### src/rtl/lathe_panel_if.sv
// rtl/lathe_panel_if.sv - operator panel input conditioning and start/mode/e-stop interlock
// Each raw contact is synchronized and debounced before the sealed-in start FSM sees it.

module lathe_panel_db #(
  parameter int   DB_CYCLES = 1000000,
  parameter logic RST_VAL   = 1'b0
) (
  input  logic clk,
  input  logic reset,
  input  logic ena,
  input  logic din,
  output logic dout
);
  localparam int CW = $clog2(DB_CYCLES) + 1;
  localparam logic [CW-1:0] CNT_LAST = CW'(DB_CYCLES - 1);

  logic          sync1_q, sync1_d;
  logic          sync2_q, sync2_d;
  logic          deb_q, deb_d;
  logic [CW-1:0] cnt_q, cnt_d;

  // Counter only runs while the synchronized level disagrees with the filtered one.
  always_comb begin
    sync1_d = din;
    sync2_d = sync1_q;
    deb_d   = deb_q;
    cnt_d   = '0;
    if (sync2_q != deb_q) begin
      if (cnt_q == CNT_LAST) begin
        deb_d = sync2_q;
      end else begin
        cnt_d = cnt_q + 1'b1;
      end
    end
  end

  always_ff @(posedge clk or posedge reset) begin
    if (reset) begin
      sync1_q <= RST_VAL;
      sync2_q <= RST_VAL;
      deb_q   <= RST_VAL;
      cnt_q   <= '0;
    end else if (ena) begin
      sync1_q <= sync1_d;
      sync2_q <= sync2_d;
      deb_q   <= deb_d;
      cnt_q   <= cnt_d;
    end
  end

  assign dout = deb_q;
endmodule

module lathe_panel_if #(
  parameter int DB_CYCLES = 1000000
) (
  input  logic       clk,
  input  logic       reset,
  input  logic       ena,
  input  logic       start_pb,
  input  logic       stop_pb,
  input  logic       estop_n,
  input  logic       sel_auto,
  input  logic       sel_man,
  input  logic       control_fb,
  output logic       start_o,
  output logic       auto_o,
  output logic       man_o,
  output logic       fault,
  output logic       run_lamp,
  output logic [1:0] state
);
  typedef enum logic [1:0] {
    S_IDLE  = 2'b00,
    S_RUN   = 2'b01,
    S_FAULT = 2'b10
  } state_t;

  logic db_start, db_stop, db_estop_n, db_auto, db_man;

  lathe_panel_db #(.DB_CYCLES(DB_CYCLES), .RST_VAL(1'b0)) u_db_start (
    .clk(clk), .reset(reset), .ena(ena), .din(start_pb), .dout(db_start)
  );
  lathe_panel_db #(.DB_CYCLES(DB_CYCLES), .RST_VAL(1'b0)) u_db_stop (
    .clk(clk), .reset(reset), .ena(ena), .din(stop_pb), .dout(db_stop)
  );
  lathe_panel_db #(.DB_CYCLES(DB_CYCLES), .RST_VAL(1'b1)) u_db_estop (
    .clk(clk), .reset(reset), .ena(ena), .din(estop_n), .dout(db_estop_n)
  );
  lathe_panel_db #(.DB_CYCLES(DB_CYCLES), .RST_VAL(1'b0)) u_db_auto (
    .clk(clk), .reset(reset), .ena(ena), .din(sel_auto), .dout(db_auto)
  );
  lathe_panel_db #(.DB_CYCLES(DB_CYCLES), .RST_VAL(1'b0)) u_db_man (
    .clk(clk), .reset(reset), .ena(ena), .din(sel_man), .dout(db_man)
  );

  state_t state_q, state_d;
  logic   start_q, start_d;
  logic   auto_q, auto_d;
  logic   man_q, man_d;
  logic   fault_q, fault_d;
  logic   run_lamp_q, run_lamp_d;
  logic   start_prev_q, start_prev_d;

  logic start_rise, mode_ok, mode_chg;

  assign start_rise = db_start & ~start_prev_q;
  assign mode_ok    = db_auto ^ db_man;
  // auto_q/man_q double as the latched mode: they are only nonzero in RUN.
  assign mode_chg   = ({db_auto, db_man} != {auto_q, man_q});

  always_comb begin
    state_d      = state_q;
    auto_d       = auto_q;
    man_d        = man_q;
    start_prev_d = db_start;
    run_lamp_d   = start_q & control_fb;
    case (state_q)
      S_IDLE: begin
        if (!db_estop_n || (db_auto && db_man)) begin
          state_d = S_FAULT;
        end else if (start_rise && mode_ok && !db_stop) begin
          state_d = S_RUN;
          auto_d  = db_auto;
          man_d   = db_man;
        end
      end
      S_RUN: begin
        if (!db_estop_n) begin
          state_d = S_FAULT;
        end else if (db_stop || mode_chg) begin
          state_d = S_IDLE;
        end
      end
      S_FAULT: begin
        if (db_estop_n && !db_start && db_stop) begin
          state_d = S_IDLE;
        end
      end
      default: state_d = S_IDLE;
    endcase
    if (state_d != S_RUN) begin
      auto_d = 1'b0;
      man_d  = 1'b0;
    end
    start_d = (state_d == S_RUN);
    fault_d = (state_d == S_FAULT);
  end

  always_ff @(posedge clk or posedge reset) begin
    if (reset) begin
      state_q      <= S_IDLE;
      start_q      <= 1'b0;
      auto_q       <= 1'b0;
      man_q        <= 1'b0;
      fault_q      <= 1'b0;
      run_lamp_q   <= 1'b0;
      start_prev_q <= 1'b0;
    end else if (ena) begin
      state_q      <= state_d;
      start_q      <= start_d;
      auto_q       <= auto_d;
      man_q        <= man_d;
      fault_q      <= fault_d;
      run_lamp_q   <= run_lamp_d;
      start_prev_q <= start_prev_d;
    end
  end

  assign start_o  = start_q;
  assign auto_o   = auto_q;
  assign man_o    = man_q;
  assign fault    = fault_q;
  assign run_lamp = run_lamp_q;
  assign state    = state_q;
endmodule

### config.mk
export PLATFORM = ihp-sg13g2
export DESIGN_NAME = lathe_panel_if
export DESIGN_NICKNAME = d
export VERILOG_FILES = /design/src/rtl/lathe_panel_if.sv
export SDC_FILE = /design/constraint.sdc
export NUM_CORES = 1
export LEC_CHECK = 0
export BUFFER_PORTS_ARGS = -buffer_cell sg13g2_buf_2
export CORE_MARGIN = 30
export CORE_UTILIZATION = 50
export CTS_CLUSTER_DIAMETER = 80
export CTS_CLUSTER_SIZE = 4
export DETAILED_ROUTE_END_ITERATION = 10
export PLACE_DENSITY = 0.68
export SYNTH_ARGS = -nofsm -noshare
export SYNTH_HDL_FRONTEND = slang
export SYNTH_SLANG_ARGS = --single-unit
export TNS_END_PERCENT = 20
### constraint.sdc
create_clock -name clk -period 5.05 [get_ports clk]
set_input_delay 1.515 -clock clk [delete_from_list [all_inputs] [get_ports clk]]
set_output_delay 1.515 -clock clk [all_outputs]
set_load 0.02 [all_outputs]
### ihp-sg13g2_excerpts/config.mk
# From ihp-sg13g2/config.mk (excerpt)
# The design's config.mk overrides what is set with ?=.
export DONT_USE_CELLS += \
sg13g2_lgcp_1 \
sg13g2_sighold \
sg13g2_slgcp_1 \
sg13g2_dfrbp_2
export IO_PLACER_V ?= Metal2
export IO_PLACER_H ?= Metal3
export CORE_MARGIN ?= 17.5
export PLACE_DENSITY ?= 0.65
export MIN_ROUTING_LAYER    ?= Metal2
export MAX_ROUTING_LAYER    ?= Metal5
### ihp-sg13g2_excerpts/tech.lef
# From ihp-sg13g2/lef/sg13g2_tech.lef (excerpt)
LAYER Metal2
  TYPE ROUTING ;
  DIRECTION VERTICAL ;
  PITCH 0.48 ;
  WIDTH 0.20 ;
END Metal2
LAYER Metal3
  TYPE ROUTING ;
  DIRECTION HORIZONTAL ;
  PITCH 0.42 ;
  WIDTH 0.20 ;
END Metal3
LAYER Metal4
  TYPE ROUTING ;
  DIRECTION VERTICAL ;
  PITCH 0.48 ;
  WIDTH 0.20 ;
END Metal4
LAYER Metal5
  TYPE ROUTING ;
  DIRECTION HORIZONTAL ;
  PITCH 0.42 ;
  WIDTH 0.20 ;
END Metal5
# From ihp-sg13g2/lef/sg13g2_stdcell.lef (excerpt)
SITE CoreSite
  CLASS CORE ;
  SIZE 0.48 BY 3.78 ;
END CoreSite
### ihp-sg13g2_excerpts/setRC.tcl
# From ihp-sg13g2/setRC.tcl (excerpt)
# Resistance in kohm and capacitance in pF, per um of wire. Final timing uses extracted values instead.
set_layer_rc -layer Metal2 -resistance 2.53519E-03 -capacitance 1.69121E-04
set_layer_rc -layer Metal3 -resistance 1.54329E-03 -capacitance 1.82832E-04
set_layer_rc -layer Metal4 -resistance 6.31424E-04 -capacitance 1.66454E-04
set_layer_rc -layer Metal5 -resistance 6.84051E-04 -capacitance 8.57431E-05
set_wire_rc -signal -resistance 2.07259E-03 -capacitance 1.73072E-04
set_wire_rc -clock -resistance 2.48603E-03 -capacitance 1.44812E-04
### ihp-sg13g2_excerpts/cells.lib
/* Excerpt of the cell library that the flow read, with its values unchanged. Cells: for some kinds
   of gate, the type with the most instances after synthesis of run 1. It also covers part of the
   worst setup path after layout of run 1. Delay tables are given for some arcs of that path, cut to
   the rows and columns near its slews and loads. Of an arc's conditions, only those that set its
   delay on the path are kept. Everything else is left out. */
/* ihp-sg13g2/lib/sg13g2_stdcell_typ_1p20V_25C.lib */
library (sg13g2_stdcell_typ_1p20V_25C) {
  delay_model : table_lookup;
  capacitive_load_unit (1,pf);
  leakage_power_unit : "1pW";
  time_unit : "1ns";
  voltage_unit : "1V";
  input_threshold_pct_fall : 50;
  input_threshold_pct_rise : 50;
  nom_temperature : 25;
  nom_voltage : 1.2;
  output_threshold_pct_fall : 50;
  output_threshold_pct_rise : 50;
  slew_lower_threshold_pct_fall : 20;
  slew_lower_threshold_pct_rise : 20;
  slew_upper_threshold_pct_fall : 80;
  slew_upper_threshold_pct_rise : 80;
  operating_conditions (sg13g2_stdcell_typ_1p20V_25C) {
    process : 1;
    temperature : 25;
    voltage : 1.2;
  }
  lu_table_template (TIMING_DELAY_7x7ds1) {
    variable_1 : input_net_transition;
    variable_2 : total_output_net_capacitance;
  }
  cell (sg13g2_a22oi_1) {
    area : 10.8486;
    pin (Y) {
      direction : "output";
      function : "!((A1*A2)+(B1*B2))";
      timing () {
        related_pin : "A1";
        timing_sense : negative_unate;
        timing_type : combinational;
        when : "(A2 * B1)";
        cell_fall (TIMING_DELAY_7x7ds1) {
          index_1 ("0.0186, 0.0966, 0.174, 0.3294");
          index_2 ("0.001, 0.0234, 0.039");
          values ( \
            "0.0444888, 0.13967, 0.203851", \
            "0.0760862, 0.181709, 0.246306", \
            "0.0964667, 0.219119, 0.286968", \
            "0.125164, 0.278817, 0.357611" \
          );
        }
      }
    }
    pin (A1) {
      direction : "input";
      capacitance : 0.00310361;
    }
    pin (A2) {
      direction : "input";
      capacitance : 0.00309569;
    }
    pin (B1) {
      direction : "input";
      capacitance : 0.00303787;
    }
    pin (B2) {
      direction : "input";
      capacitance : 0.00301539;
    }
  }
  cell (sg13g2_buf_1) {
    area : 7.2576;
    pin (X) {
      direction : "output";
      function : "A";
      timing () {
        related_pin : "A";
        timing_sense : positive_unate;
        timing_type : combinational;
        cell_rise (TIMING_DELAY_7x7ds1) {
          index_1 ("0.0966, 0.174");
          index_2 ("0.001, 0.0234, 0.039");
          values ( \
            "0.0829743, 0.149228, 0.192875", \
            "0.103788, 0.170779, 0.214343" \
          );
        }
      }
    }
    pin (A) {
      direction : "input";
      capacitance : 0.00226339;
    }
  }
  cell (sg13g2_dfrbpq_1) {
    area : 48.9888;
    cell_leakage_power : 510.516;
    pin (Q) {
      direction : "output";
      function : "IQ";
    }
    pin (CLK) {
      direction : "input";
      capacitance : 0.00276968;
    }
    pin (D) {
      direction : "input";
      capacitance : 0.00141962;
    }
    pin (RESET_B) {
      direction : "input";
      capacitance : 0.00508666;
    }
    ff (IQ,IQN) {
      clear : "RESET_B'";
      clocked_on : "CLK";
      next_state : "D";
    }
  }
  cell (sg13g2_inv_1) {
    area : 5.4432;
    pin (Y) {
      direction : "output";
      function : "!(A)";
      timing () {
        related_pin : "A";
        timing_sense : negative_unate;
        timing_type : combinational;
        cell_rise (TIMING_DELAY_7x7ds1) {
          index_1 ("0.0186, 0.0966");
          index_2 ("0.0234, 0.039");
          values ( \
            "0.0848969, 0.128137", \
            "0.127379, 0.172342" \
          );
        }
      }
    }
    pin (A) {
      direction : "input";
      capacitance : 0.00286745;
    }
  }
  cell (sg13g2_nand2_1) {
    area : 7.2576;
    cell_leakage_power : 81.2456;
    pin (Y) {
      direction : "output";
      function : "!(A*B)";
    }
    pin (A) {
      direction : "input";
      capacitance : 0.00288593;
    }
    pin (B) {
      direction : "input";
      capacitance : 0.00297812;
    }
  }
  cell (sg13g2_nor2_1) {
    area : 7.2576;
    cell_leakage_power : 82.9235;
    pin (Y) {
      direction : "output";
      function : "!(A+B)";
    }
    pin (A) {
      direction : "input";
      capacitance : 0.00304068;
    }
    pin (B) {
      direction : "input";
      capacitance : 0.00291906;
    }
  }
  cell (sg13g2_o21ai_1) {
    area : 9.072;
    pin (Y) {
      direction : "output";
      function : "!((A1+A2)*B1)";
      timing () {
        related_pin : "B1";
        timing_sense : negative_unate;
        timing_type : combinational;
        when : "(!A1 * A2)";
        cell_rise (TIMING_DELAY_7x7ds1) {
          index_1 ("0.0186, 0.0966, 0.174");
          index_2 ("0.001, 0.0234");
          values ( \
            "0.0262113, 0.103863", \
            "0.049992, 0.147256", \
            "0.0625123, 0.18345" \
          );
        }
      }
    }
    pin (A1) {
      direction : "input";
      capacitance : 0.00337155;
    }
    pin (A2) {
      direction : "input";
      capacitance : 0.0033406;
    }
    pin (B1) {
      direction : "input";
      capacitance : 0.00320963;
    }
  }
}
==> Cells and area after synthesis of run 1, for the excerpt's cell types <==
{ "synth_cell_usage": {"columns": ["cell", "n", "area_um2"], "rows": [
  ["dfrbpq_1", 126, 6172.6],
  ["nor2_1", 85, 616.9],
  ["nand2_1", 72, 522.5],
  ["o21ai_1", 64, 580.6],
  ["inv_1", 46, 250.4],
  ["buf_1", 40, 290.3],
  ["a22oi_1", 24, 260.4],
  ["types not in the excerpt (23)", 362, 4087.8],
  ["total", 819, 12781.5]
]} }

==> Worst setup path after layout of run 1, arc by arc <==
Extracted parasitics: loads include the wires, and delays are computed at the effective capacitance, not at the whole load.
{ "layout_path_start": {"path_kind": "input to register", "input_arrival_ns": 1.5150} }
{ "layout_path_arcs": {"columns": ["cell", "arc", "edges", "input_wire_delay_ns", "in_slew_ns", "fanout", "output_load_pF", "cell_delay_ns"], "rows": [
  ["buf_2", "A -> X", "fall -> fall", 0.0001, 0.0001, 6, 0.0348, 0.0969],
  ["inv_1", "A -> Y", "fall -> rise", 0.0013, 0.0652, 7, 0.0295, 0.1274],
  ["buf_1", "A -> X", "rise -> rise", 0.0003, 0.1276, 7, 0.0349, 0.1896],
  ["buf_1", "A -> X", "rise -> rise", 0.0008, 0.1482, 6, 0.0283, 0.1769],
  ["buf_1", "A -> X", "rise -> rise", 0.0001, 0.1216, 6, 0.0268, 0.1657],
  ["buf_1", "A -> X", "rise -> rise", 0.0002, 0.1158, 7, 0.0305, 0.1741],
  ["buf_1", "A -> X", "rise -> rise", 0.0004, 0.1303, 5, 0.0249, 0.1626],
  ["buf_1", "A -> X", "rise -> rise", 0.0004, 0.1080, 7, 0.0293, 0.1686],
  ["a22oi_1", "A1 -> Y", "rise -> fall", 0.0006, 0.1256, 1, 0.0075, 0.1160],
  ["o21ai_1", "B1 -> Y", "fall -> rise", 0.0001, 0.0826, 1, 0.0016, 0.0483]
]} }
{ "layout_path_end": {"arrival_ns": 2.9455, "required_ns": 5.2820, "slack_ns": 2.3365} }

==> qor_table.md, run 1 <==
| Result | Value |
| --- | --- |
| Number of buffers added for setup after CTS | 0 |
| Initial antenna violation count | 0 |
| Worst slack, placed | 1970 ps |
| GR peak layer | Metal2 |
| Fin Clk Skew | 17.52 ps |
| Router iterations before antenna repair | 4 |
| Max-fanout violation count | 1 |
| Layout-stage area growth over the synthesis result | 12.55% |
| Most frequent CP cell | sg13g2_buf_1 |
| Status | finished with violations |
| Root cell of the clock tree | sg13g2_buf_8 |
| Setup WS post-layout | 2336 ps |
| Remaining max-slew budget at the tightest pin | 79.47% |
| Share of the yosys chip area belonging to registers | 48.29% |
| Setup violation total in the final timing report | 0 |
| Distinct cells, synth | 30 |
| Area of the placeable core | 25300 um^2 |
| Area used by multi-input combinational logic | 5906 um^2 |
| Max incr delay on CP | 190 ps |
| Drt drc | 0 |
| Die boundary width | 219.9 um |
| Data required time of the critical path | 5280 ps |
| Fin util | 56.86% |
| Post-route standard cell area excluding fillers | 14390 um^2 |
| Area of placed instances | 12870 um^2 |
| H-tree depth | 5 |
| Remaining antenna violation count | 0 |
| Cell taking the most area after synthesis | sg13g2_dfrbpq_1 |
| Total negative slack for setup checks | 0 ps |
| Class of the tightest hold or removal check | reg2reg |
| Post-synth top area share | 48.29% |
| Reported max-cap violation count | 0 |
| Initial core utilization | 50.52% |
| Filler cells | 1335 |
| Number of nets in the synthesized netlist | 828 |
| Violations in the final reports | fanout limit |
| Average cell area after synthesis | 15.61 um^2 |
| Total die area | 48350 um^2 |
| Vias in the first global route | 5956 |
| Cell area after synthesis | 12780 um^2 |
| GR Util Metal3 | 9.296% |
| Quantity of hold-fixing buffers added after cts | 0 |
| Number of DRC markers in iteration 0 | 377 |
| GRT Metal4 Usage | 0.1177% |
| Clock input transition at the sequential cells of the worst setup and hold paths | 20 ps |
| Placed Cells | 836 |
| Worst hold slack | 292.7 ps |
| Pins over their slew limit | 0 |
| Category of the critical setup timing path | in2reg |
| Setup crit end kind | register |
| FP Rows | 42 |
| Number of sinks driven by the clock tree | 126 |
| Cell breakdown of the critical path | buf_2 > inv_1 > buf_1 > buf_1 > buf_1 > buf_1 > buf_1 > buf_1 > a22oi_1 > o21ai_1 |
| Avg WL per Cell | 24.25 um |
| Unrepaired setup endpoints after global routing | no |
| Number of buffers between clock root and the deepest sink | 3 |
| Fraction of the cycle the final worst path needs | 53.73% |
| Slew at the pin closest to its max-slew limit | 514.7 ps |
| Metal2 routing resource usage after global routing | 15.40% |
| Max IR drop VDD | 8453 uV |
| Register bit total from synthesis | 126 |
| Vias per cell | 6.771 |
| Global-route usage over all layers | 6.043% |
| Leakage power figure | 767.5 nW |
| Fmax | 368.5 MHz |
| Share of final-layout standard cells stronger than drive strength 1 | 8.343% |
| Die Height | 219.9 um |
| Clock Latency Late Sink | 370 ps |
| Via count of the routed design | 6006 |
| Final Hold Vio Count | 0 |
| Total CTS buffers | 49 |
| Final std cells w/o fill | 887 |
| Routability-driven placement congestion ratio | 0.4793 |
| Sequential standard cell area | 6173 um^2 |
| Yosys warning total | 1 |
| Startpoint kind of the worst setup timing path | input port |
| Remaining Overflow, GRT | 0 |
| Highest fanout seen on the critical path | 7 |
| Leading cell types by total area after synthesis | sg13g2_dfrbpq_1 48%, sg13g2_nand3_1 5.0%, sg13g2_nor2_1 4.8%, sg13g2_o21ai_1 4.5%, sg13g2_nand4_1 4.2% |
| Largest net degree at the start of global routing | 17 |
| Placed wire-length estimate | 15390 um |
| Minimum clock period after layout | 2714 ps |
| Global-route wire length before repair | 36040 um |
| Ratio of total power to cell area | 205.7 nW/um^2 |
| Post-synthesis cell count | 819 |
| Number of antenna diodes | 0 |
| Clock tree from TritonCTS | done |
| Count of pins on the block boundary | 16 |
| Number of well taps | 0 |
| Number of buffers inserted by port buffering | 15 |
| Cell at the slowest stage of the critical path | sg13g2_buf_1 |
| Post-detailed-routing wire length | 21510 um |
| Tot Pwr | 2.959 mW |
| Data arrival at the endpoint of the critical path | 2950 ps |
| Post-cts gate resize count | 0 |
| Net total in the final layout | 896 |
Yosys cell counts, drive strengths merged:
library cell  number
a21o               6
a21oi             29
a22oi             24
and2              18
and3               8
and4               4
buf               54
dfrbpq           126
inv               46
mux2              21
nand2             72
nand2b            19
nand3             70
nand3b             9
nand4             49
nor2              85
nor2b              5
nor3              28
nor4              25
o21ai             64
or2               10
or3                4
or4                2
xnor2             17
xor2              24
cell type report:
class | instances | share of cell area, %
Sequential cell | 126 | 42.91
Multi-Input combinational cell | 593 | 41.05
Clock buffer | 49 | 10.46
Timing Repair Buffer | 71 | 3.771
Inverter | 46 | 1.740
Clock inverter | 2 | 0.07567
worst max-delay path: cells and delay by family:
kind	cells	cell delay [ps]
AO/OA/AOI/OAI	2	170
buffers and inverters	8	1270
per-layer routing:
layer | share of wire (%) | wire length (um)
Metal5 | 0.17 | 36
Metal4 | 3.1 | 663
Metal3 | 42 | 9071
Metal2 | 55 | 11740
worst paths after layout:
check / cells past startpoint / end / slack (ps) / startpoint
min in group asynchronous: 2 / u_db_auto.cnt_q[4] / 1470 / reset
max in group asynchronous: 6 / u_db_stop.cnt_q[17] / 2600 / reset
hold / removal: 2 / u_db_start.cnt_q[10] / 290 / u_db_start.cnt_q[10]
hold reg to reg: 2 / u_db_start.cnt_q[10] / 290 / u_db_start.cnt_q[10]
setup reg to reg: 6 / u_db_auto.cnt_q[16] / 3310 / u_db_auto.cnt_q[1]
setup / recovery: 10 / u_db_auto.cnt_q[10] / 2340 / ena
where the power goes:
part           switching (mW)  internal, mW
Sequential             0.0467          1.44
Combinational          0.0948        0.0611
Clock                   0.375         0.938
Total                   0.516          2.44
registers in the layout, summed over array words and instances, names as in the netlist, 2 cells and up:
name              cells
u_db_man.cnt_q       21
u_db_estop.cnt_q     21
state                 2
u_db_auto.cnt_q      21
u_db_stop.cnt_q      21
u_db_start.cnt_q     21
placed cells by master, fill, tap and decap left out:
cell type and count:
sg13g2_a21o_1 6, sg13g2_a21oi_1 29, sg13g2_a22oi_1 24, sg13g2_and2_1 18, sg13g2_and3_1 8, sg13g2_and4_1 4
sg13g2_buf_1 56, sg13g2_buf_16 16, sg13g2_buf_2 15, sg13g2_buf_8 33, sg13g2_dfrbpq_1 126, sg13g2_inv_1 48
sg13g2_mux2_1 21, sg13g2_nand2_1 72, sg13g2_nand2b_1 18, sg13g2_nand2b_2 1, sg13g2_nand3_1 70, sg13g2_nand3b_1 9
sg13g2_nand4_1 49, sg13g2_nor2_1 85, sg13g2_nor2b_1 5, sg13g2_nor3_1 24, sg13g2_nor3_2 4, sg13g2_nor4_1 20
sg13g2_nor4_2 5, sg13g2_o21ai_1 64, sg13g2_or2_1 10, sg13g2_or3_1 4, sg13g2_or4_1 2, sg13g2_xnor2_1 17
sg13g2_xor2_1 24
logic make-up (layout without fill, tap and decap cells):
logic type / after synthesis / count (layout) / share of synthesized area [%]
multiplexers: 21 / 21 / 2.981
AND/OR/NAND/NOR: 408 / 408 / 29.33
AO/OA/AOI/OAI: 123 / 123 / 9.234
buffers and inverters: 100 / 168 / 5.508
XOR/XNOR: 41 / 41 / 4.656
flip-flops: 126 / 126 / 48.29
(Power assumes the default switching activity.)
==> inputs of run 2 (changes only) <==
clock period = 2.59 ns   (was 5.05 ns; I/O delays follow)
==> qor_table.md, run 2 (synthesis results as in run 1) <==
| Result | Value |
| --- | --- |
| Unrepaired setup endpoints after global routing | no |
| Initial core utilization | 50.52% |
| R2R depth | 6 |
| Worst reg2reg path startpoint | u_db_auto.cnt_q[0] |
| Commonest non-fill, non-tap cells in the layout | 126 x sg13g2_dfrbpq_1, 85 x sg13g2_nor2_1, 72 x sg13g2_nand2_1 |
| Number of buffers between clock root and the deepest sink | 3 |
| Highest fanout seen on the critical path | 7 |
| Vias per cell | 6.873 |
| Cell breakdown of the critical path | nand4_1 > nor3_1 > nand4_1 > buf_1 > nand4_1 > nand3_1 |
| Area used by multi-input combinational logic | 5906 um^2 |
| Root cell of the clock tree | sg13g2_buf_8 |
| Layout-stage area growth over the synthesis result | 12.82% |
| FP Rows | 42 |
| Slew at the pin closest to its max-slew limit | 461.9 ps |
| Initial antenna violation count | 0 |
| Largest net degree at the start of global routing | 17 |
| Net total in the final layout | 900 |
| Sequential standard cell area | 6173 um^2 |
| Fin util | 57.00% |
| Tot Pwr | 5.776 mW |
| Global-route usage over all layers | 6.286% |
| Global-route wire length before repair | 36710 um |
| Pins over their slew limit | 0 |
| Number of antenna diodes | 0 |
| Setup crit end kind | register |
| Post-cts gate resize count | 0 |
| Most common cell after layout, fill and taps aside | sg13g2_dfrbpq_1 |
| Drt drc | 0 |
| Area of the placeable core | 25300 um^2 |
| Max incr delay on CP | 380 ps |
| Reported max-cap violation count | 0 |
| Clock input transition at the sequential cells of the worst setup and hold paths | 20 ps |
| Slack of the worst reg-to-reg path | 920 ps |
| Final Hold Vio Count | 0 |
| Remaining max-slew budget at the tightest pin | 81.58% |
| Via count of the routed design | 6124 |
| Post-route standard cell area excluding fillers | 14420 um^2 |
| Die boundary width | 219.9 um |
| Start point of the worst min-delay path | run_lamp |
| Fraction of the cycle the final worst path needs | 64.51% |
| Total CTS buffers | 49 |
| Max-fanout violation count | 1 |
| Area of placed instances | 12910 um^2 |
| Die Height | 219.9 um |
| Max IR drop VDD | 4726 uV |
| Leakage power figure | 765.0 nW |
| Startpoint kind of the worst setup timing path | register |
| H-tree depth | 5 |
| Number of buffers added for setup after CTS | 0 |
| Worst setup path endpoint | u_db_auto.cnt_q[16] |
| Class of the tightest hold or removal check | reg2reg |
| Status | finished with violations |
| Violations in the final reports | fanout limit |
| Cell at the slowest stage of the critical path | sg13g2_nand4_1 |
| Share of final-layout standard cells stronger than drive strength 1 | 8.642% |
| Minimum clock period after layout | 1671 ps |
| Data arrival at the endpoint of the critical path | 1910 ps |
| Setup WS post-layout | 919.3 ps |
| Avg WL per Cell | 25.34 um |
| WL Metal2 | 12260 um |
| Setup violation total in the final timing report | 0 |
| Router iterations before antenna repair | 4 |
| Number of sinks driven by the clock tree | 126 |
| Clock Latency Late Sink | 380 ps |
| Filler cells | 1341 |
| Remaining Overflow, GRT | 0 |
| Metal4 wirelength from detailed routing | 854 um |
| Endpoint of the worst-slack reg-to-reg timing path | u_db_auto.cnt_q[16] |
| Number of DRC markers in iteration 0 | 395 |
| Count of pins on the block boundary | 16 |
| Most frequent CP cell | sg13g2_nand4_1 |
| Placed wire-length estimate | 16590 um |
| Fin Clk Skew | 9.355 ps |
| Number of buffers inserted by port buffering | 15 |
| Routability-driven placement congestion ratio | 0.4793 |
| Ratio of total power to cell area | 400.5 nW/um^2 |
| Category of the critical setup timing path | reg2reg |
| Worst setup path startpoint | u_db_auto.cnt_q[0] |
| Vias in the first global route | 5995 |
| Total negative slack for setup checks | 0 ps |
| Quantity of hold-fixing buffers added after cts | 0 |
| Clock tree from TritonCTS | done |
| Number of well taps | 0 |
| Remaining antenna violation count | 0 |
| Metal3 wirelength from detailed routing | 9467 um |
| Worst slack, placed | 616.1 ps |
| Fmax | 598.5 MHz |
| Total die area | 48350 um^2 |
| Post-detailed-routing wire length | 22580 um |
| Data required time of the critical path | 2830 ps |
[run 2: power breakdown]
group          internal, mW  switching, mW
sequential             2.81         0.0915
clock                  1.83          0.727
combinational         0.121          0.192
total                  4.76           1.01
[run 2: worst min path at each step]
stage,to,slack [ps],cells past startpoint
floorplan,u_db_start.cnt_q[10],270,2
global placement,u_db_start.cnt_q[10],280,2
detailed placement,run_lamp,290,2
CTS,run_lamp,300,2
global route,u_db_start.cnt_q[15],320,2
finish,run_lamp,290,2
[run 2: worst max-delay path, delay by kind of cell, from the launching register on]
kind          cells  cell delay [ps]
flops             1              230
buf+inv           1              210
simple gates      5             1110
[run 2: final cells by class]
class	instances	share of cell area, %
flip-flops and latches	126	42.80
clock buffers	49	10.43
inverters	46	1.749
clock inverters	2	0.07549
repair buffers	75	3.988
multi-input cells	593	40.95
[run 2: through the flow]
stage | hold slack (ps) | cells
after floorplan | 272.4 | 819
after global placement | 284.0 | 840
after detailed placement | 290.4 | 840
after CTS | 295.9 | 891
after global routing | 317.7 | 891
final | 290.4 | 891
[run 2: routing by layer]
layer	track usage (%)	vias up	part of all wire [%]
Metal1	-	3109	-
Metal2	16.07	2840	54
Metal3	9.615	175	42
Metal4	0.1449	0	3.8
Metal5	0	-	0
==> inputs of run 3 (changes only) <==
clock period = 1.6 ns   (was 2.59 ns; I/O delays follow)
==> qor_table.md, run 3 (synthesis results as in run 1) <==
| Result | Value |
| --- | --- |
| Status | finished with violations |
| Violations in the final reports | fanout limit |
| Fmax | 671.9 MHz |
| Clock Latency Late Sink | 380 ps |
| FP Rows | 42 |
| Number of DRC markers in iteration 0 | 426 |
| Number of buffers added for setup after CTS | 0 |
| Net total in the final layout | 924 |
| Die Height | 219.9 um |
| Placed Cells | 864 |
| Setup crit end kind | register |
| Max IR drop VDD | 11220 uV |
| Clock input transition at the sequential cells of the worst setup and hold paths | 20 ps |
| Most common cell after layout, fill and taps aside | sg13g2_dfrbpq_1 |
| Final std cells w/o fill | 915 |
| Number of antenna diodes | 0 |
| Routability-driven placement congestion ratio | 0.4785 |
| Max incr delay on CP | 370 ps |
| Buffers & Inverters on Critical Path | 0 |
| Ratio of total power to cell area | 638.3 nW/um^2 |
| Global-route wire length before repair | 37250 um |
| Startpoint kind of the worst setup timing path | register |
| Placed wire-length estimate | 16710 um |
| Die boundary width | 219.9 um |
| Clock tree from TritonCTS | done |
| Unrepaired setup endpoints after global routing | yes |
| Slack of the worst reg-to-reg path | 110 ps |
| Slew at the pin closest to its max-slew limit | 400.8 ps |
| Total CTS buffers | 49 |
| Setup violation total in the final timing report | 0 |
| Data arrival at the endpoint of the critical path | 1720 ps |
| H-tree depth | 5 |
| Vias per cell | 6.777 |
| Quantity of hold-fixing buffers added after cts | 0 |
| Via count of the routed design | 6201 |
| Vias in the first global route | 6069 |
| Metal3 wirelength from detailed routing | 9547 um |
| Global-route usage over all layers | 6.316% |
| Filler cells | 1313 |
| Metal4 wirelength from detailed routing | 877 um |
| Total die area | 48350 um^2 |
| Worst reg2reg path startpoint | u_db_auto.cnt_q[8] |
| Post-detailed-routing wire length | 22960 um |
| Minimum clock period after layout | 1488 ps |
| Cell family with most CP delay | simple AND/OR/NAND/NOR gates |
| Remaining Overflow, GRT | 0 |
| Initial core utilization | 50.52% |
| Start point of the worst min-delay path | estop_n |
| Worst setup path startpoint | u_db_auto.cnt_q[8] |
| Remaining antenna violation count | 0 |
| Reported max-cap violation count | 0 |
| Initial antenna violation count | 0 |
| Largest net degree at the start of global routing | 17 |
| Root cell of the clock tree | sg13g2_buf_8 |
| Cell breakdown of the critical path | nand4_1 > nor4_2 > nand3_1 > xor2_1 > o21ai_1 |
| Cell at the slowest stage of the critical path | sg13g2_nor4_2 |
| Pins over their slew limit | 0 |
| Data required time of the critical path | 1830 ps |
| Count of pins on the block boundary | 16 |
| Area of the placeable core | 25300 um^2 |
| Number of well taps | 0 |
| Class of the tightest hold or removal check | in2reg |
| Layout-stage area growth over the synthesis result | 14.76% |
| Avg WL per Cell | 25.09 um |
| Fin Clk Skew | 25.21 ps |
| Fin util | 57.98% |
| Post-cts gate resize count | 0 |
| Highest fanout seen on the critical path | 8 |
| Number of buffers between clock root and the deepest sink | 3 |
| WL Metal2 | 12520 um |
| Fraction of the cycle the final worst path needs | 93.02% |
| Category of the critical setup timing path | reg2reg |
| Share of final-layout standard cells stronger than drive strength 1 | 10.27% |
| Commonest non-fill, non-tap cells in the layout | 126 x sg13g2_dfrbpq_1, 85 x sg13g2_nor2_1, 72 x sg13g2_nand2_1 |
| Final Hold Vio Count | 0 |
| Leakage power figure | 755.1 nW |
| Remaining max-slew budget at the tightest pin | 84.02% |
| Number of buffers inserted by port buffering | 15 |
| Router iterations before antenna repair | 5 |
| Number of sinks driven by the clock tree | 126 |
| Drt drc | 0 |
| Max-fanout violation count | 1 |
[run 3: cell types whose count changed in the layout (fill, tap and decap cells not counted), sizes merged]
cell,previous run,this run
buf,124,148
[run 3: per-layer routing]
layer,GRT usage (%),part of all wire (%),vias up
Metal5,0,0.044,-
Metal4,0.1087,3.8,4
Metal3,9.516,42,197
Metal2,16.36,55,2840
Metal1,-,-,3160
[run 3: power breakdown]
group / internal [mW] / switching (mW)
sequential: 4.55 / 0.147
combinational: 0.213 / 0.323
clock: 2.96 / 1.16
[run 3: path summary, 6_finish.rpt]
kind	end	cells after the start
max	u_db_auto.cnt_q[18]	5
min	u_db_estop.sync1_q	2
max reg2reg	u_db_auto.cnt_q[18]	5
min reg2reg	run_lamp	2
max in group asynchronous	u_db_stop.cnt_q[15]	4
min in group asynchronous	u_db_estop.sync1_q	2
[run 3: through the flow]
step                      worst slack, ps  power [mW]  cell area (um^2)  hold WS (ps)  setup TNS [ps]
after global routing               -8.458       9.647             14670         201.7          -8.458
after global placement              76.72       5.221             13150         286.2               0
final                               111.7       9.364             14670         240.3               0
after floorplan                     250.3       5.060             12790         272.4               0
after CTS                           131.4       9.393             14660         227.1               0
after detailed placement            73.97       5.264             13150         290.3               0
[run 3: area by class of cell]
type | count | area [um^2] | share of cell area [%]
flip-flops and latches | 126 | 6173 | 42.08
multi-input cells | 593 | 5913 | 40.31
clock buffers | 49 | 1504 | 10.25
repair buffers | 99 | 812.9 | 5.541
clock inverters | 2 | 10.89 | 0.07421
inverters | 46 | 255.8 | 1.744
